--- src/rtl/load_store_unit_if.sv ---
// Core-side request/response and data-memory bus of the load/store unit.
// The LSU connects through the slave modport; the core/memory environment
// connects through the master modport.
interface load_store_unit_if #(
  parameter int ADDRESS_WIDTH = 32,
  parameter int DATA_WIDTH    = 32
);
  // Core request channel
  logic                     req_valid;
  logic                     req_ready;
  logic                     req_we;
  logic [2:0]               req_funct3;
  logic [ADDRESS_WIDTH-1:0] req_addr;
  logic [DATA_WIDTH-1:0]    req_wdata;

  // Core response channel
  logic                     rsp_valid;
  logic                     rsp_err;
  logic [DATA_WIDTH-1:0]    rsp_rdata;

  // Word-addressed data memory port
  logic                     mem_we;
  logic [ADDRESS_WIDTH-3:0] mem_address;
  logic [DATA_WIDTH-1:0]    mem_writeData;
  logic [DATA_WIDTH-1:0]    mem_readData;

  modport master (
    output req_valid, req_we, req_funct3, req_addr, req_wdata, mem_readData,
    input  req_ready, rsp_valid, rsp_err, rsp_rdata,
           mem_we, mem_address, mem_writeData
  );

  modport slave (
    input  req_valid, req_we, req_funct3, req_addr, req_wdata, mem_readData,
    output req_ready, rsp_valid, rsp_err, rsp_rdata,
           mem_we, mem_address, mem_writeData
  );
endinterface

--- src/rtl/load_store_unit.sv ---
// Load/store unit: turns RISC-V byte/half/word loads and stores into whole-word
// accesses on a memory with one-cycle synchronous read. Sub-word stores use a
// read-modify-write; loads extract and sign/zero-extend the addressed lane.
module load_store_unit #(
  parameter int ADDRESS_WIDTH = 32,
  parameter int DATA_WIDTH    = 32
) (
  input logic             clk,
  input logic             rst_n,
  load_store_unit_if.slave bus
);

  typedef enum logic [2:0] {
    IDLE,
    RD,
    LD_EXT,
    WR,
    RMW_WR
  } state_e;

  localparam logic [2:0] F3_B  = 3'b000;
  localparam logic [2:0] F3_H  = 3'b001;
  localparam logic [2:0] F3_W  = 3'b010;
  localparam logic [2:0] F3_BU = 3'b100;
  localparam logic [2:0] F3_HU = 3'b101;

  state_e state_q, state_d;

  // Request latched at accept; req_* is ignored afterwards
  logic                     we_q;
  logic [2:0]               funct3_q;
  logic [1:0]               off_q;
  logic [DATA_WIDTH-1:0]    wdata_q;
  logic [ADDRESS_WIDTH-3:0] mem_addr_q;

  logic                     rsp_valid_q, rsp_valid_d;
  logic                     rsp_err_q, rsp_err_d;
  logic [DATA_WIDTH-1:0]    rsp_rdata_q, rsp_rdata_d;

  logic                     accept;
  logic                     req_illegal;

  // Select the addressed byte/half of a word and extend it; funct3[2] selects zero-extension
  function automatic logic [DATA_WIDTH-1:0] extract(input logic [DATA_WIDTH-1:0] word,
                                                    input logic [2:0] f3,
                                                    input logic [1:0] off);
    logic [7:0]  b;
    logic [15:0] h;
    case (off)
      2'd0:    b = word[7:0];
      2'd1:    b = word[15:8];
      2'd2:    b = word[23:16];
      default: b = word[31:24];
    endcase
    h = off[1] ? word[31:16] : word[15:0];
    case (f3[1:0])
      2'b00:   extract = {{(DATA_WIDTH-8){b[7] & ~f3[2]}}, b};
      2'b01:   extract = {{(DATA_WIDTH-16){h[15] & ~f3[2]}}, h};
      default: extract = word;
    endcase
  endfunction

  // Replace the addressed byte/half of the old word with the store data
  function automatic logic [DATA_WIDTH-1:0] merge(input logic [DATA_WIDTH-1:0] word,
                                                  input logic [2:0] f3,
                                                  input logic [1:0] off,
                                                  input logic [DATA_WIDTH-1:0] wdata);
    merge = word;
    if (f3[0]) begin
      if (off[1]) merge[31:16] = wdata[15:0];
      else        merge[15:0]  = wdata[15:0];
    end else begin
      case (off)
        2'd0:    merge[7:0]   = wdata[7:0];
        2'd1:    merge[15:8]  = wdata[7:0];
        2'd2:    merge[23:16] = wdata[7:0];
        default: merge[31:24] = wdata[7:0];
      endcase
    end
  endfunction

  // Illegal funct3, misalignment, or an unsigned-width store is rejected at accept
  always_comb begin
    // NOTE: every variable written here gets a default first so no path infers a latch.
    req_illegal = 1'b1;
    case (bus.req_funct3)
      F3_B, F3_BU: req_illegal = bus.req_we & bus.req_funct3[2];
      F3_H, F3_HU: req_illegal = bus.req_addr[0] | (bus.req_we & bus.req_funct3[2]);
      F3_W:        req_illegal = (bus.req_addr[1:0] != 2'b00);
      default:     req_illegal = 1'b1;
    endcase
  end

  // State register
  always_ff @(posedge clk or negedge rst_n) begin
    // NOTE: sequential state uses non-blocking assignments so all registers update together.
    if (!rst_n) state_q <= IDLE;
    else        state_q <= state_d;
  end

  // Next state and response values
  always_comb begin
    state_d     = state_q;
    accept      = 1'b0;
    rsp_valid_d = 1'b0;
    rsp_err_d   = rsp_err_q;
    rsp_rdata_d = rsp_rdata_q;
    case (state_q)
      IDLE: begin
        if (bus.req_valid) begin
          accept = 1'b1;
          if (req_illegal) begin
            rsp_valid_d = 1'b1;
            rsp_err_d   = 1'b1;
            rsp_rdata_d = '0;
          end else if (bus.req_we && (bus.req_funct3 == F3_W)) begin
            state_d = WR;
          end else begin
            state_d = RD;
          end
        end
      end
      RD:     state_d = we_q ? RMW_WR : LD_EXT;
      LD_EXT: begin
        state_d     = IDLE;
        rsp_valid_d = 1'b1;
        rsp_err_d   = 1'b0;
        rsp_rdata_d = extract(bus.mem_readData, funct3_q, off_q);
      end
      WR, RMW_WR: begin
        state_d     = IDLE;
        rsp_valid_d = 1'b1;
        rsp_err_d   = 1'b0;
        rsp_rdata_d = '0;
      end
      default: state_d = IDLE;
    endcase
  end

  // Request latch and response registers
  always_ff @(posedge clk or negedge rst_n) begin
    if (!rst_n) begin
      we_q        <= 1'b0;
      funct3_q    <= 3'b000;
      off_q       <= 2'b00;
      wdata_q     <= '0;
      mem_addr_q  <= '0;
      rsp_valid_q <= 1'b0;
      rsp_err_q   <= 1'b0;
      rsp_rdata_q <= '0;
    end else begin
      if (accept) begin
        we_q     <= bus.req_we;
        funct3_q <= bus.req_funct3;
        off_q    <= bus.req_addr[1:0];
        wdata_q  <= bus.req_wdata;
        // Rejected requests never touch memory, so the word address keeps its last value
        if (!req_illegal) mem_addr_q <= bus.req_addr[ADDRESS_WIDTH-1:2];
      end
      rsp_valid_q <= rsp_valid_d;
      rsp_err_q   <= rsp_err_d;
      rsp_rdata_q <= rsp_rdata_d;
    end
  end

  // Memory write port is driven purely from state and the latched request
  always_comb begin
    bus.mem_we        = 1'b0;
    bus.mem_writeData = '0;
    case (state_q)
      WR: begin
        bus.mem_we        = 1'b1;
        bus.mem_writeData = wdata_q;
      end
      RMW_WR: begin
        bus.mem_we        = 1'b1;
        bus.mem_writeData = merge(bus.mem_readData, funct3_q, off_q, wdata_q);
      end
      default: ;
    endcase
  end

  assign bus.req_ready   = (state_q == IDLE);
  assign bus.mem_address = mem_addr_q;
  assign bus.rsp_valid   = rsp_valid_q;
  assign bus.rsp_err     = rsp_err_q;
  assign bus.rsp_rdata   = rsp_rdata_q;

endmodule

--- src/flat_wrapper.sv ---
// flat-port wrapper written by rule: the top's interface ports become plain ports
module load_store_unit_flat 
#(
  parameter int ADDRESS_WIDTH = 32,
  parameter int DATA_WIDTH    = 32
)
  (clk, rst_n, bus_req_valid, bus_req_we, bus_req_funct3, bus_req_addr, bus_req_wdata, bus_mem_readData, bus_req_ready, bus_rsp_valid, bus_rsp_err, bus_rsp_rdata, bus_mem_we, bus_mem_address, bus_mem_writeData);
  load_store_unit_if #(.ADDRESS_WIDTH(ADDRESS_WIDTH), .DATA_WIDTH(DATA_WIDTH)) bus_i ();
  input logic clk;
  input logic rst_n;
  input wire logic [$bits(bus_i.req_valid)-1:0] bus_req_valid;
  input wire logic [$bits(bus_i.req_we)-1:0] bus_req_we;
  input wire logic [$bits(bus_i.req_funct3)-1:0] bus_req_funct3;
  input wire logic [$bits(bus_i.req_addr)-1:0] bus_req_addr;
  input wire logic [$bits(bus_i.req_wdata)-1:0] bus_req_wdata;
  input wire logic [$bits(bus_i.mem_readData)-1:0] bus_mem_readData;
  output wire logic [$bits(bus_i.req_ready)-1:0] bus_req_ready;
  output wire logic [$bits(bus_i.rsp_valid)-1:0] bus_rsp_valid;
  output wire logic [$bits(bus_i.rsp_err)-1:0] bus_rsp_err;
  output wire logic [$bits(bus_i.rsp_rdata)-1:0] bus_rsp_rdata;
  output wire logic [$bits(bus_i.mem_we)-1:0] bus_mem_we;
  output wire logic [$bits(bus_i.mem_address)-1:0] bus_mem_address;
  output wire logic [$bits(bus_i.mem_writeData)-1:0] bus_mem_writeData;
  assign bus_i.req_valid = bus_req_valid;
  assign bus_i.req_we = bus_req_we;
  assign bus_i.req_funct3 = bus_req_funct3;
  assign bus_i.req_addr = bus_req_addr;
  assign bus_i.req_wdata = bus_req_wdata;
  assign bus_i.mem_readData = bus_mem_readData;
  assign bus_req_ready = bus_i.req_ready;
  assign bus_rsp_valid = bus_i.rsp_valid;
  assign bus_rsp_err = bus_i.rsp_err;
  assign bus_rsp_rdata = bus_i.rsp_rdata;
  assign bus_mem_we = bus_i.mem_we;
  assign bus_mem_address = bus_i.mem_address;
  assign bus_mem_writeData = bus_i.mem_writeData;
  load_store_unit #(.ADDRESS_WIDTH(ADDRESS_WIDTH), .DATA_WIDTH(DATA_WIDTH)) u_core (.clk(clk), .rst_n(rst_n), .bus(bus_i));
endmodule
--- config.mk ---
export PLATFORM = asap7
export DESIGN_NAME = load_store_unit_flat
export DESIGN_NICKNAME = d
export VERILOG_FILES = /design/src/rtl/load_store_unit_if.sv /design/src/rtl/load_store_unit.sv /design/src/flat_wrapper.sv
export SDC_FILE = /design/constraint.sdc
export NUM_CORES = 1
export LEC_CHECK = 0
export BUFFER_PORTS_ARGS = -buffer_cell BUFx2_ASAP7_75t_R
export CAP_MARGIN = 20
export CORE_ASPECT_RATIO = 0.75
export CORE_MARGIN = 1.5
export CORE_UTILIZATION = 40
export CORNER = WC
export CTS_CLUSTER_DIAMETER = 5
export DETAILED_ROUTE_END_ITERATION = 8
export GPL_TIMING_DRIVEN = 0
export PLACE_DENSITY = 0.65
export SYNTH_ARGS = -nofsm -noshare
export SYNTH_HDL_FRONTEND = slang
export SYNTH_SLANG_ARGS = --single-unit
--- constraint.sdc ---
# times in ps, capacitances in fF
create_clock -name clk -period 850 [get_ports clk]
set_input_delay 170 -clock clk [delete_from_list [all_inputs] [get_ports clk]]
set_output_delay 170 -clock clk [all_outputs]
set_load 0.5 [all_outputs]
Word-level counts from Yosys, hierarchy flattened
Index checks and enable logic that the tools add are counted.
Widths: inputs -> output; s select.
{"block": "totals", "register_bits": 105, "inputBits": 103, "output_inout_bits": 98, "wordCells": 76}
{"block": "op_classes", "eq_ne": 14, "mux": 30, "bitwise": 6, "n_reduce_logical": 17}
{"cell": "$pmux 32 s2", "count": 2}
{"cell": "$mux 32", "count": 3}
{"cell": "$pmux 32 s3", "count": 1}
{"cell": "$mux 16", "count": 3}
{"cell": "$mux 8", "count": 5}
{"cell": "$pmux 8 s3", "count": 1}
{"cell": "$eq 3x2->1 const B", "count": 3}
{"cell": "$eq 3x3->1 const B", "count": 3}
{"cell": "$mux 3", "count": 3}
{"cell": "$mux 1", "count": 7}
{"cell": "$eq 3x1->1 const B", "count": 2}
{"cell": "$logic_not 3->1", "count": 2}
{"cell": "$pmux 3 s2", "count": 1}
{"cell": "$reduce_and 3->1", "count": 2}
{"cell": "$reduce_or 2->1", "count": 3}
{"cell": "$reduce_or 3->1", "count": 2}
{"cell": "$eq 2x1->1 const B", "count": 2}
{"cell": "$logic_not 2->1", "count": 2}
{"cell": "$ne 2x2->1 const B", "count": 2}
{"cell": "$pmux 1 s2", "count": 2}
{"cell": "$reduce_and 2->1", "count": 2}
{"cell": "$reduce_bool 2->1", "count": 2}
{"cell": "$and 1x1->1", "count": 3}
{"cell": "$pmux 1 s3", "count": 1}
{"cell": "other kinds (7)", "count": 8}

Depth between registers and ports, before layout
Gate-level depths: netlist of the first run.
{"block": "depth", "ltp_word": 6, "depth_mapped": 7, "depth_no_buf": 6}

Least setup slack after synthesis of the first run
No wires, ideal clock.
{"block": "synth_timing", "kind": "register to output", "start": "register u_core.off_q[1]", "end": "output bus_mem_writeData[0]", "arrival_ps": 365.6, "setup_slack_ps": 314.4, "stages_incl_launch_ff": 8, "path_cell_list": "DFFASRHQNx1 -> INVx1 -> BUFx2 -> AO21x1 -> BUFx2 -> OAI21x1 -> AO32x1 -> BUFx2"}
{"block": "synth_via", "elab_chain_len": 4, "word_cells_on_any_way": 5}
{"item": "from (decl)", "line": "load_store_unit.sv:32", "text": "logic [1:0] off_q;"}
{"item": "from (signal assigned)", "line": "load_store_unit.sv:155", "text": "off_q <= bus.req_addr[1:0];"}
{"item": "$logic_not 2->1", "line": "load_store_unit.sv:73", "text": "case (off)"}
{"item": "$mux 8", "line": "load_store_unit.sv:73"}
{"item": "$mux 32 *", "line": "load_store_unit.sv:69", "text": "if (f3[0]) begin"}
{"item": "$pmux 32 s2 *", "line": "load_store_unit.sv:170", "text": "case (state_q)"}
{"item": "to (decl)", "line": "flat_wrapper.sv:23", "text": "output wire logic [$bits(bus_i.mem_writeData)-1:0] bus_mem_writeData;"}
Mark *: on every way between the ends. The rest lies on a longest branch, timed or not.

Worst setup path after layout of the first run
{"block": "layout_timing", "start": "register u_core.off_q[1]", "end": "output bus_mem_writeData[2]"}
The elaborated chain is that of the path after synthesis.

==> summary.md, run 1 <==
| Metric | Value |
|---|---|
| GP Congestion | 0.5868 |
| Pin count of the biggest net entering global routing | 44 |
| Pint | 221.9 uW |
| Hold Crit Class | input pin to asynchronous set/reset pin |
| I/O Buffers | 200 |
| Pwr dens | 3169 nW/um^2 |
| Worst path cell trace | INVx1, BUFx2, AO21x1, BUFx2, OAI21x1, AO32x1, BUFx2, BUFx2 |
| Clock group share of total power | around 16% |
| Register area share after synthesis | 45.39% |
| Slew Viols, Final | 0 |
| Chip height | 15.82 um |
| CTS tree | done |
| Maximum VDD drop | 1.078 mV |
| Iteration-0 DRC Markers | 256 |
| Final setup fails | 0 |
| Die area | 318.0 sq um |
| I/O pin count | 201 |
| Min Clock Period, post-route | 736.7 ps |
| DR pass1 iterations | 4 |
| Share of cells above drive strength 1 | about a third |
| Depth of the CTS H-tree | 3 |
| Comb pwr share | roughly 43% |
| Synth warn | 1 |
| GRT M2 Usage | 24.14% |
| M3 wire length | 1.077 mm |
| M3 Resource Use GR | 16.50% |
| Unique masters post-synth | 29 |
| Worst-Margin Slew | roughly 120 ps |
| Initial Util | 40.49% |
| Clock Latency Late Sink | 98 ps |
| Final Non-Filler Cells | between 1,000 and 1,500 |
| Leakage | 1129 nW |
| Crit-path max FO | 10 |
| Post-Place Cell Area | 110.4 sq um |
| Reg2Reg Setup Slack | 376 ps |
| CTS Buf Count | 9 |
| Max clock buf depth | 2 |
| WL/cell | 2.425 um |
| DRT M2 WL | about 1.0 mm |
| Hold Vio Cnt, Final | 0 |
| Remaining antenna violation count | 0 |
| Root Driver | BUFx4 |
| Period utilisation layout | 86.67% |
| M4 Use GR | 3.296% |
| CP dominant cell by count | BUFx2 |
| Number of global-route vias before repair | ~6,500 |
| Final HPWL DP | ~2.1 mm |
| Synth-to-layout area growth | 27.55% |
| CP Data Required Time | 680 ps |
| GRT overflow | 0 |
| M4 Wirelength | 326 um |
| Sequential Power Share | 41.0% |
| Syn avg cell area | 0.1355 sq um |
| Synth Instances | 647 |
| Headroom to the max-slew limit | 63.71% |
| Yosys top cell area share | 45.39% |
| Leading area contributor after synthesis | DFFASRHQNx1 |
| GRT Util Overall | 9.538% |
| Final wirelength | 2.578 mm |
| Diodes inserted | 0 |
| Sw power | 131.3 uW |
| RSZ-0062 raised after global routing | no |
| Critical path class | register to output pin |
| Seq cells post-synth | ~110 |
| Clock sink total | approximately 110 |
| Slowest cell on the critical path | DFFASRHQNx1 |
| Crit path largest cell delay | about 120 ps |
| Vias/cell | 7.119 |
| Max_cap viols | 0 |
| Global-route wire length before repair | 3.746 mm |
| CP startpoint kind | register |
| Top cells by area, synth | DFFASRHQNx1, AO21x1, NOR2x1, INVx1, AO221x1 |
| Total core area | 216.5 sq um |
| Busiest grt layer | M2 |
| Setup bufs post-CTS | 0 |
| Worst setup EP type | output pin |
| # DRC | 0 |
| DR vias | 7,567 |
| Die width | 20.10 um |
| Final net count | about 1,100 |
| Hold Buf Count CTS | 0 |
| Post-Route Setup TNS | 0 ps |
| Placed cell count | 1,047 |
| Fmax | 1357 MHz |
| Cell area after layout | 111.8 sq um |
| CP arrival | 567 ps |
| Synth Cell Area | 87.68 sq um |
| Status | finished, final reports clean |
| Row count | 47 |
| CTS-repair resized insts | 0 |
| Reg clk slew, reported paths | between 40 and 50 ps |
| Clock skew | 6.763 ps |
| Switch share | 37.05% |
[worst max-delay path, delay by kind of cell (launching register included)]
family,cells,cell delay (ps)
flops,1,122
buf+inv,5,202
compound gates,3,143
[layout by cell type (no fill, tap or decap)]
cell type    synthesis  routed
AND3x1               9       9
BUFx3                6       6
INVx1              114     114
BUFx6f               1       1
OR2x2                9       9
NOR2x1              73      73
AND2x2               7       7
AO221x1             24      24
BUFx2               48     250
OA21x2              12      12
AO22x1              16      16
TIEHIx1              1     105
INVx2                1       1
OAI21x1             11      11
AO21x1              82      82
BUFx16f              0       1
AND4x1               2       2
AOI21x1              2       2
AND3x2               1       1
AO32x1              28      28
INVx3                0       2
AND2x4               3       3
BUFx24               0       1
BUFx4                0       9
OA211x2             28      28
NAND2x1             29      29
OR3x1                5       5
INVx4                1       2
DFFASRHQNx1        105     105
BUFx12f              1       1
OR4x1                2       2
OAI22x1             24      24
BUFx4f               2       2
BUFx5                0       1
INVx6                0       1
[per-stage QoR]
step                utilization [%]  power, mW  hold WS (ps)  setup WS, ps
finish                        51.65     0.3544         68.58         113.3
global route                  51.65     0.3693         62.31         95.55
floorplan                         -     0.2502         79.43         314.4
detailed placement            50.96     0.2993         83.42         237.2
CTS                           51.65     0.3565         66.59         119.3
global placement              50.59     0.2974         82.62         237.8
[layer usage]
metal	vias to the layer above	share of wire (%)
M7	-	0
M6	0	0
M5	2	5.7
M4	132	13
M3	622	42
M2	4091	40
M1	2720	-
[kinds of logic after synthesis]
family                 share of synthesized area [%]
and+or+nand+nor                                14.25
buffers and inverters                          11.17
other                                        0.04988
DFF                                            45.39
AOI/OAI and AO/OA                              29.13
[final timing paths]
path	from	to	depth (start not counted)
worst max-delay path	u_core.off_q[1]	bus_mem_writeData[2]	8
worst min-delay path	rst_n	u_core.bus.rsp_valid	1
worst max register to register	u_core.state_q[2]	u_core.bus.rsp_rdata[21]	7
worst min register to register	u_core.bus.rsp_rdata[25]	u_core.bus.rsp_rdata[25]	1
max in group asynchronous	rst_n	u_core.funct3_q[1]	2
min in group clk	u_core.bus.rsp_rdata[25]	u_core.bus.rsp_rdata[25]	1
[power groups by stage]
stage	Sequential [mW]	Clock [mW]	Combinational (mW)
after global placement	0.148	0	0.149
final	0.145	0.0574	0.152
after global routing	0.147	0.0625	0.160
after CTS	0.145	0.0596	0.152
after floorplan	0.144	0	0.106
after detailed placement	0.148	0	0.151
[synthesized netlist by cell type, drive strengths merged]
cell,n
DFFASRHQN,105
NOR2,73
OR4,2
OR2,9
TIEHI,1
AND2,10
AO22,16
AND4,2
AND3,10
AOI21,2
AO21,82
AO221,24
OR3,5
OA21,12
BUF,58
INV,116
AO32,28
NAND2,29
OAI21,11
OA211,28
OAI22,24
[final cells by class]
cell class	instances	area, sq um
clock buffers	12	1.137
inverters	116	5.132
multi-input cells	367	38.04
clock inverters	4	0.3499
well taps	94	2.741
plain buffers	58	4.666
flip-flops and latches	105	39.80
fillers	1284	104.7
tie cells	105	4.593
repair buffers	202	15.38
[state kept, by name, indices dropped and copies added (netlist names), 2 cells and up]
signal	count
u_core.wdata_q	32
u_core.bus.mem_address	30
u_core.funct3_q	3
u_core.off_q	2
u_core.state_q	3
u_core.bus.rsp_rdata	32
Power figures use the tool's default switching activity.
==> run 2: changes to the inputs <==
--- a/config.mk
+++ b/config.mk
@@ -7,7 +7,7 @@
 export LEC_CHECK = 0
 export BUFFER_PORTS_ARGS = -buffer_cell BUFx2_ASAP7_75t_R
 export CAP_MARGIN = 20
-export CORE_ASPECT_RATIO = 0.75
+export CORE_ASPECT_RATIO = 1.25
 export CORE_MARGIN = 1.5
 export CORE_UTILIZATION = 40
 export CORNER = WC
@@ -15,6 +15,7 @@
 export DETAILED_ROUTE_END_ITERATION = 8
 export GPL_TIMING_DRIVEN = 0
 export PLACE_DENSITY = 0.65
+export REMOVE_ABC_BUFFERS = 1
 export SYNTH_ARGS = -nofsm -noshare
 export SYNTH_HDL_FRONTEND = slang
 export SYNTH_SLANG_ARGS = --single-unit
==> run 2 against run 1 <==
  * Cell count shrank 2.4%
  * Die area fell by 0.12%
  * Power fell by 0.71%
  * Setup slack worse by 65 ps
  * Via count down 6.6%
  * Routed wire length fell by 9.2%
  * Register-to-register slack worse by 140 ps
  * Maximum frequency fell by 8.1%
  * Clock skew increased by 1.7 ps
  * First-iteration DRC count fell by 12%
  * Non-clock buffer count shrank 52
  * Critical path type unchanged
  * Critical endpoint is now bus_mem_writeData[22]
  * Largest power group is now sequential cells
==> summary.md, run 2 (synthesized netlist as in run 1, its figures left out) <==
| Metric | Value |
|---|---|
| Status | finished, final reports clean |
| Initial Util | 40.91% (+0.42 points) |
| Number of global-route vias before repair | 6,281 (-2.7%) |
| Final wirelength | 2.341 mm (-9.2%) |
| Worst setup path end | bus_mem_writeData[22] |
| Final net count | 1,015 (-4.9%) |
| Root Driver | BUFx4 |
| Pint | 220.2 uW (-0.79%) |
| Critical path class | register to output pin |
| Leakage | 1053 nW (-6.8%) |
| Hold Vio Cnt, Final | 0 (unchanged) |
| Final HPWL DP | 1.815 mm (-12%) |
| Reg clk slew, reported paths | 50 ps (+5 ps) |
| DR vias | 7,066 (-6.6%) |
| Fin worst setup slack | 48.46 ps (-64.85 ps) |
| RR Startpoint | u_core.state_q[2] |
| # DRC | 0 (unchanged) |
| Clock group share of total power | 17.8% (+1.6 points) |
| Clock sink total | 105 (unchanged) |
| Chip height | 19.55 um (+24%) |
| Total Power | 351.8 uW (-0.71%) |
| Placed cell count | 1,019 (-2.7%) |
| GRT overflow | 0 (unchanged) |
| CP Data Required Time | 680 ps (about the same) |
| Critical Path Source | u_core.off_q[0] |
| Hold Crit Class | input pin to asynchronous set/reset pin |
| Most frequent cells in the layout | BUFx2, INVx1, DFFASRHQNx1, TIEHIx1, AO21x1 |
| I/O Buffers | 200 (unchanged) |
| Maximum VDD drop | 1.182 mV (+9.7%) |
| Vias/cell | 6.814 (-4.3%) |
| Hold WS | 70.13 ps (+1.547 ps) |
| Clock skew | 8.505 ps (+1.743 ps) |
| Reg2Reg Setup Slack | 241 ps (-136 ps) |
| Switch share | 37.12% (+0.069 points) |
| Depth of the CTS H-tree | 3 (unchanged) |
| Min Clock Period, post-route | 801.5 ps (+64.85 ps) |
| Remaining antenna violation count | 0 (unchanged) |
| Sw power | 130.6 uW (-0.53%) |
| Reg2reg end | u_core.bus.rsp_rdata[22] |
| Die width | 16.24 um (-19%) |
| Share of cells above drive strength 1 | 31.30% (-3.6 points) |
| RSZ-0062 raised after global routing | no |
| Headroom to the max-slew limit | 3.372% (-60 points) |
| Busiest grt layer | M2 |
| Pin count of the biggest net entering global routing | 79 (+80%) |
| Synth-to-layout area growth | 24.54% |
| Comb pwr share | 40.5% (-2.3 points) |
| Die area | 317.6 sq um (-0.12%) |
| Diodes inserted | 0 (unchanged) |
| Final core occ | 50.95% (-0.70 points) |
| Post-Place Cell Area | 107.0 sq um (-3.0%) |
| Sequential Power Share | 41.7% (+0.7 points) |
| Post-Place Setup Slack | 70.30 ps (-166.9 ps) |
| Hold Buf Count CTS | 0 (unchanged) |
| Cell area after layout | 109.2 sq um (-2.4%) |
| Final Non-Filler Cells | 1,037 (-2.4%) |
| FILL cells | 1,218 (-5.1%) |
| Row count | 60 (+28%) |
| Post-Route Setup TNS | 0 ps (unchanged) |
| Global-route wire length before repair | 3.526 mm (-5.9%) |
| GP Congestion | 0.5642 (-3.9%) |
| Max clock buf depth | 2 (unchanged) |
| DR pass1 iterations | 4 (unchanged) |
| Slew Viols, Final | 0 (unchanged) |
| Crit-path max FO | 16 (+6) |
| Final setup fails | 0 (unchanged) |
| CTS tree | done |
| CP startpoint kind | register |
| Worst Reg-to-Reg Cells | 5 (-2) |
| Clock Latency Late Sink | 99 ps (+2 ps) |
| Commonest non-fill, non-tap cell in the layout | BUFx2 |
| Fmax | 1248 MHz (-8.1%) |
| Iteration-0 DRC Markers | 226 (-12%) |
| Worst-Margin Slew | 309.2 ps (+193.1 ps) |
| GRT M2 Usage | 19.39% (-4.8 points) |
| M4 Use GR | 3.840% (+0.54 points) |
| CP arrival | 632 ps (+65 ps) |
| Pwr dens | 3222 nW/um^2 (+1.7%) |
| Total core area | 214.3 sq um (-1.0%) |
| WL/cell | 2.257 um (-6.9%) |
| M3 Resource Use GR | 16.41% (-0.090 points) |
| Worst setup EP type | output pin |
| Max_cap viols | 0 (unchanged) |
| I/O pin count | 201 (unchanged) |
| GRT Util Overall | 8.699% (-0.84 points) |
| CTS Buf Count | 9 (unchanged) |
| Period utilisation layout | 94.30% (+7.6 points) |
-- run 2: routing by layer --
metal	vias up	wire [um]
M3	529	1083
M7	-	0
M5	0	132
M2	3811	821
M4	110	303
M6	0	0
M1	2616	-
-- run 2: final cells by class --
| cell class | instances | area (sq um) | share of cell area (%) |
|---|---|---|---|
| Clock buffer | 10 | 1.094 | 1.001 |
| Clock inverter | 6 | 0.8019 | 0.7343 |
| Inverter | 116 | 5.147 | 4.713 |
| Multi-Input combinational cell | 367 | 38.04 | 34.83 |
| Sequential cell | 105 | 39.80 | 36.45 |
| Tap cell | 120 | 3.499 | 3.204 |
| Tie cell | 105 | 4.593 | 4.206 |
| Timing Repair Buffer | 208 | 16.23 | 14.86 |
-- run 2: power by group through the flow --
stage	clock network (mW)	registers, mW	logic, mW
3_5_place_dp	0	0.151	0.141
5_1_grt	0.0668	0.149	0.151
6_report	0.0625	0.147	0.143
3_3_place_gp	0	0.152	0.137
2_1_floorplan	0	0.148	0.0946
4_1_cts	0.0636	0.147	0.142
-- run 2: critical path: stages, from the launching register on --
cell	delay, ps
DFFASRHQNx1	170
INVx1	93
AO21x1	132
OA21x2	70
OAI22x1	17
BUFx2	42
-- run 2: worst min-delay path by stage --
stage	end	from	slack [ps]
after floorplan	u_core.bus.rsp_rdata[16]	u_core.bus.rsp_rdata[16]	80
after global placement	u_core.bus.rsp_rdata[31]	u_core.bus.rsp_rdata[31]	83
after detailed placement	u_core.bus.rsp_rdata[22]	u_core.bus.rsp_rdata[22]	82
after CTS	u_core.wdata_q[16]	rst_n	70
after global routing	u_core.bus.rsp_valid	rst_n	67
final	u_core.bus.rsp_valid	rst_n	70
-- run 2: what timing repair did --
| item | CTS | global route |
|---|---|---|
| setup endpoints to repair | 32 | 8 |
| gates resized for setup | 1 | 0 |
| setup buffers | 1 | 1 |
==> run 3: changes to the inputs <==
==> constraint.sdc (replaced) <==
# times in ps, capacitances in fF
create_clock -name clk -period 1040 [get_ports clk]
set_input_delay 208 -clock clk [delete_from_list [all_inputs] [get_ports clk]]
set_output_delay 208 -clock clk [all_outputs]
set_load 0.5 [all_outputs]
==> run 3 against run 2 <==
  * Non-clock buffer count decreased by 2
  * Final area decreased by 0.25%
  * First-iteration DRC count decreased by 0.88%
  * Power decreased by 18%
  * Hold slack improved by 11 ps
  * Critical endpoint is now bus_mem_writeData[2]
  * Largest power group unchanged
==> summary.md, run 3 (synthesized netlist as in run 1, its figures left out) <==
| Metric | Value |
|---|---|
| Fin worst setup slack | 97.08 ps (+48.62 ps) |
| GRT Util Overall | 8.651% (-0.047 points) |
| Reg clk slew, reported paths | 50 ps (about the same) |
| CTS-repair resized insts | 0 (-1) |
| Post-Route Setup TNS | 0 ps (unchanged) |
| Global-route wire length before repair | 3.509 mm (-0.48%) |
| Worst path cell trace | INVx1, AO21x1, OAI21x1, AO32x1, BUFx2 |
| Vias/cell | 6.793 (-0.30%) |
| Crit-path max FO | 23 (+7) |
| CP Data Required Time | 832 ps (+152 ps) |
| # DRC | 0 (unchanged) |
| Reg2Reg Setup Slack | 365 ps (+125 ps) |
| DR pass1 iterations | 4 (unchanged) |
| Final setup fails | 0 (unchanged) |
| Headroom to the max-slew limit | 4.662% (+1.3 points) |
| Clock sink total | 105 (unchanged) |
| Setup bufs post-CTS | 0 (-1) |
| Total core area | 214.3 sq um (unchanged) |
| Final HPWL DP | 1.815 mm (unchanged) |
| Pwr dens | 2633 nW/um^2 (-18%) |
| Die width | 16.24 um (unchanged) |
| Status | finished, final reports clean |
| CP startpoint kind | register |
| Cells on Worst Hold Path | 1 |
| Iteration-0 DRC Markers | 224 (-0.88%) |
| Worst Reg-to-Reg Cells | 5 (unchanged) |
| Depth of the CTS H-tree | 3 (unchanged) |
| Final net count | 1,013 (-0.20%) |
| RR Startpoint | u_core.off_q[1] |
| Row count | 60 (unchanged) |
| Diodes inserted | 0 (unchanged) |
| Hold Crit Class | register to register |
| Reg2reg end | u_core.bus.rsp_rdata[27] |
| Fmax | between 1000 and 1500 MHz |
| Clock Latency Late Sink | 100 ps (about the same) |
| Hold Path End | u_core.bus.rsp_rdata[22] |
| Most frequent cells in the layout | BUFx2, INVx1, DFFASRHQNx1, TIEHIx1, AO21x1 |
| CP arrival | 735 ps (+103 ps) |
| DRT M2 WL | 829 um (+0.97%) |
| Share of cells above drive strength 1 | 31.04% (-0.26 points) |
| Maximum VDD drop | 0.9538 mV (-19%) |
| Crit path largest cell delay | 192 ps (+22 ps) |
| Synth-to-layout area growth | 24.23% |
| Final wirelength | 2.320 mm (-0.90%) |
| Max_cap viols | 0 (unchanged) |
| Critical path class | register to output pin |
| Slowest cell on the critical path | DFFASRHQNx1 |
| Slew Viols, Final | 0 (unchanged) |
| Remaining antenna violation count | 0 (unchanged) |
| Worst setup EP type | output pin |
| Worst-Margin Slew | 305.1 ps (-4.127 ps) |
| Leakage | 1048 nW (-0.48%) |
| Clock skew | 8.711 ps (+0.2053 ps) |
| I/O pin count | 201 (unchanged) |
| CP bufs+invs | 2 (unchanged) |
| Min Clock Period, post-route | around 940 ps |
| Number of global-route vias before repair | 6,278 (-0.048%) |
| Root Driver | BUFx4 |
| Top cell family by delay on the critical path | compound AO/OA/AOI/OAI gates |
| M3 wire length | 1.068 mm (-1.4%) |
| Hold Path Origin | u_core.bus.rsp_rdata[22] |
| RSZ-0062 raised after global routing | no |
| Final core occ | 50.82% (-0.13 points) |
| Hold Vio Cnt, Final | 0 (unchanged) |
| M4 Wirelength | 289 um (-4.6%) |
| Critical Path Source | u_core.off_q[1] |
| Period utilisation layout | 90.66% |
| Commonest non-fill, non-tap cell in the layout | BUFx2 |
| DR vias | 7,031 (-0.50%) |
| GP Congestion | 0.5642 (unchanged) |
| CTS Buf Count | 9 (unchanged) |
| Pin count of the biggest net entering global routing | 79 (unchanged) |
| WL/cell | 2.242 um (-0.71%) |
| Max clock buf depth | 2 (unchanged) |
| I/O Buffers | 200 (unchanged) |
| FILL cells | 1,217 (-0.082%) |
| Initial Util | 40.91% (unchanged) |
| Hold Buf Count CTS | 0 (unchanged) |
| Die area | 317.6 sq um (unchanged) |
| Chip height | 19.55 um (unchanged) |
| CTS tree | done |
| Post-Place Setup Slack | 222.3 ps (+152.0 ps) |
| GRT overflow | 0 (unchanged) |
==> run 3: cell count changes in the layout (fill, tap and decap cells not counted), sizes merged <==
cell	previous run	this run
BUF	218	216
==> run 3: worst max-delay path by stage <==
stage	endpoint	slack (ps)	cells past startpoint
2_1_floorplan	bus_mem_writeData[0]	346	4
3_3_place_gp	bus_mem_writeData[2]	217	5
3_5_place_dp	bus_mem_writeData[2]	222	5
4_1_cts	bus_mem_writeData[2]	98	5
5_1_grt	bus_mem_writeData[2]	63	5
6_report	bus_mem_writeData[2]	97	5
==> run 3: where the power goes <==
| part | internal (mW) | switching [mW] |
|---|---|---|
| logic | 0.0598 | 0.0545 |
| registers | 0.102 | 0.0185 |
| clock network | 0.0178 | 0.0333 |
==> run 3: stage by stage <==
step                hold slack, ps  cell area (sq um)  total power [mW]  std cells
floorplan                    79.58              87.57            0.1984        693
global placement             82.62              105.6            0.2363       1013
detailed placement           82.09              107.0            0.2386       1019
CTS                          81.13              108.9            0.2887       1035
global route                 84.24              108.9            0.2992       1035
finish                       81.02              108.9            0.2868       1035
==> run 3: area by class of cell <==
cell class,instances,area [sq um],area share [%]
Inverter,116,5.132,4.712
Timing Repair Buffer,206,15.97,14.66
Clock inverter,6,0.8019,0.7362
Sequential cell,105,39.80,36.54
Tap cell,120,3.499,3.212
Tie cell,105,4.593,4.216
Multi-Input combinational cell,367,38.04,34.92
Clock buffer,10,1.094,1.004
==> run 3: per-layer routing <==
metal  vias up  GRT usage [%]  share of wire, %
M7           -              0                 0
M3         507          16.26                46
M6           0              0                 0
M1        2612              -                 -
M5           0          3.277               5.7
M4         110          3.840                12
M2        3802          19.32                36
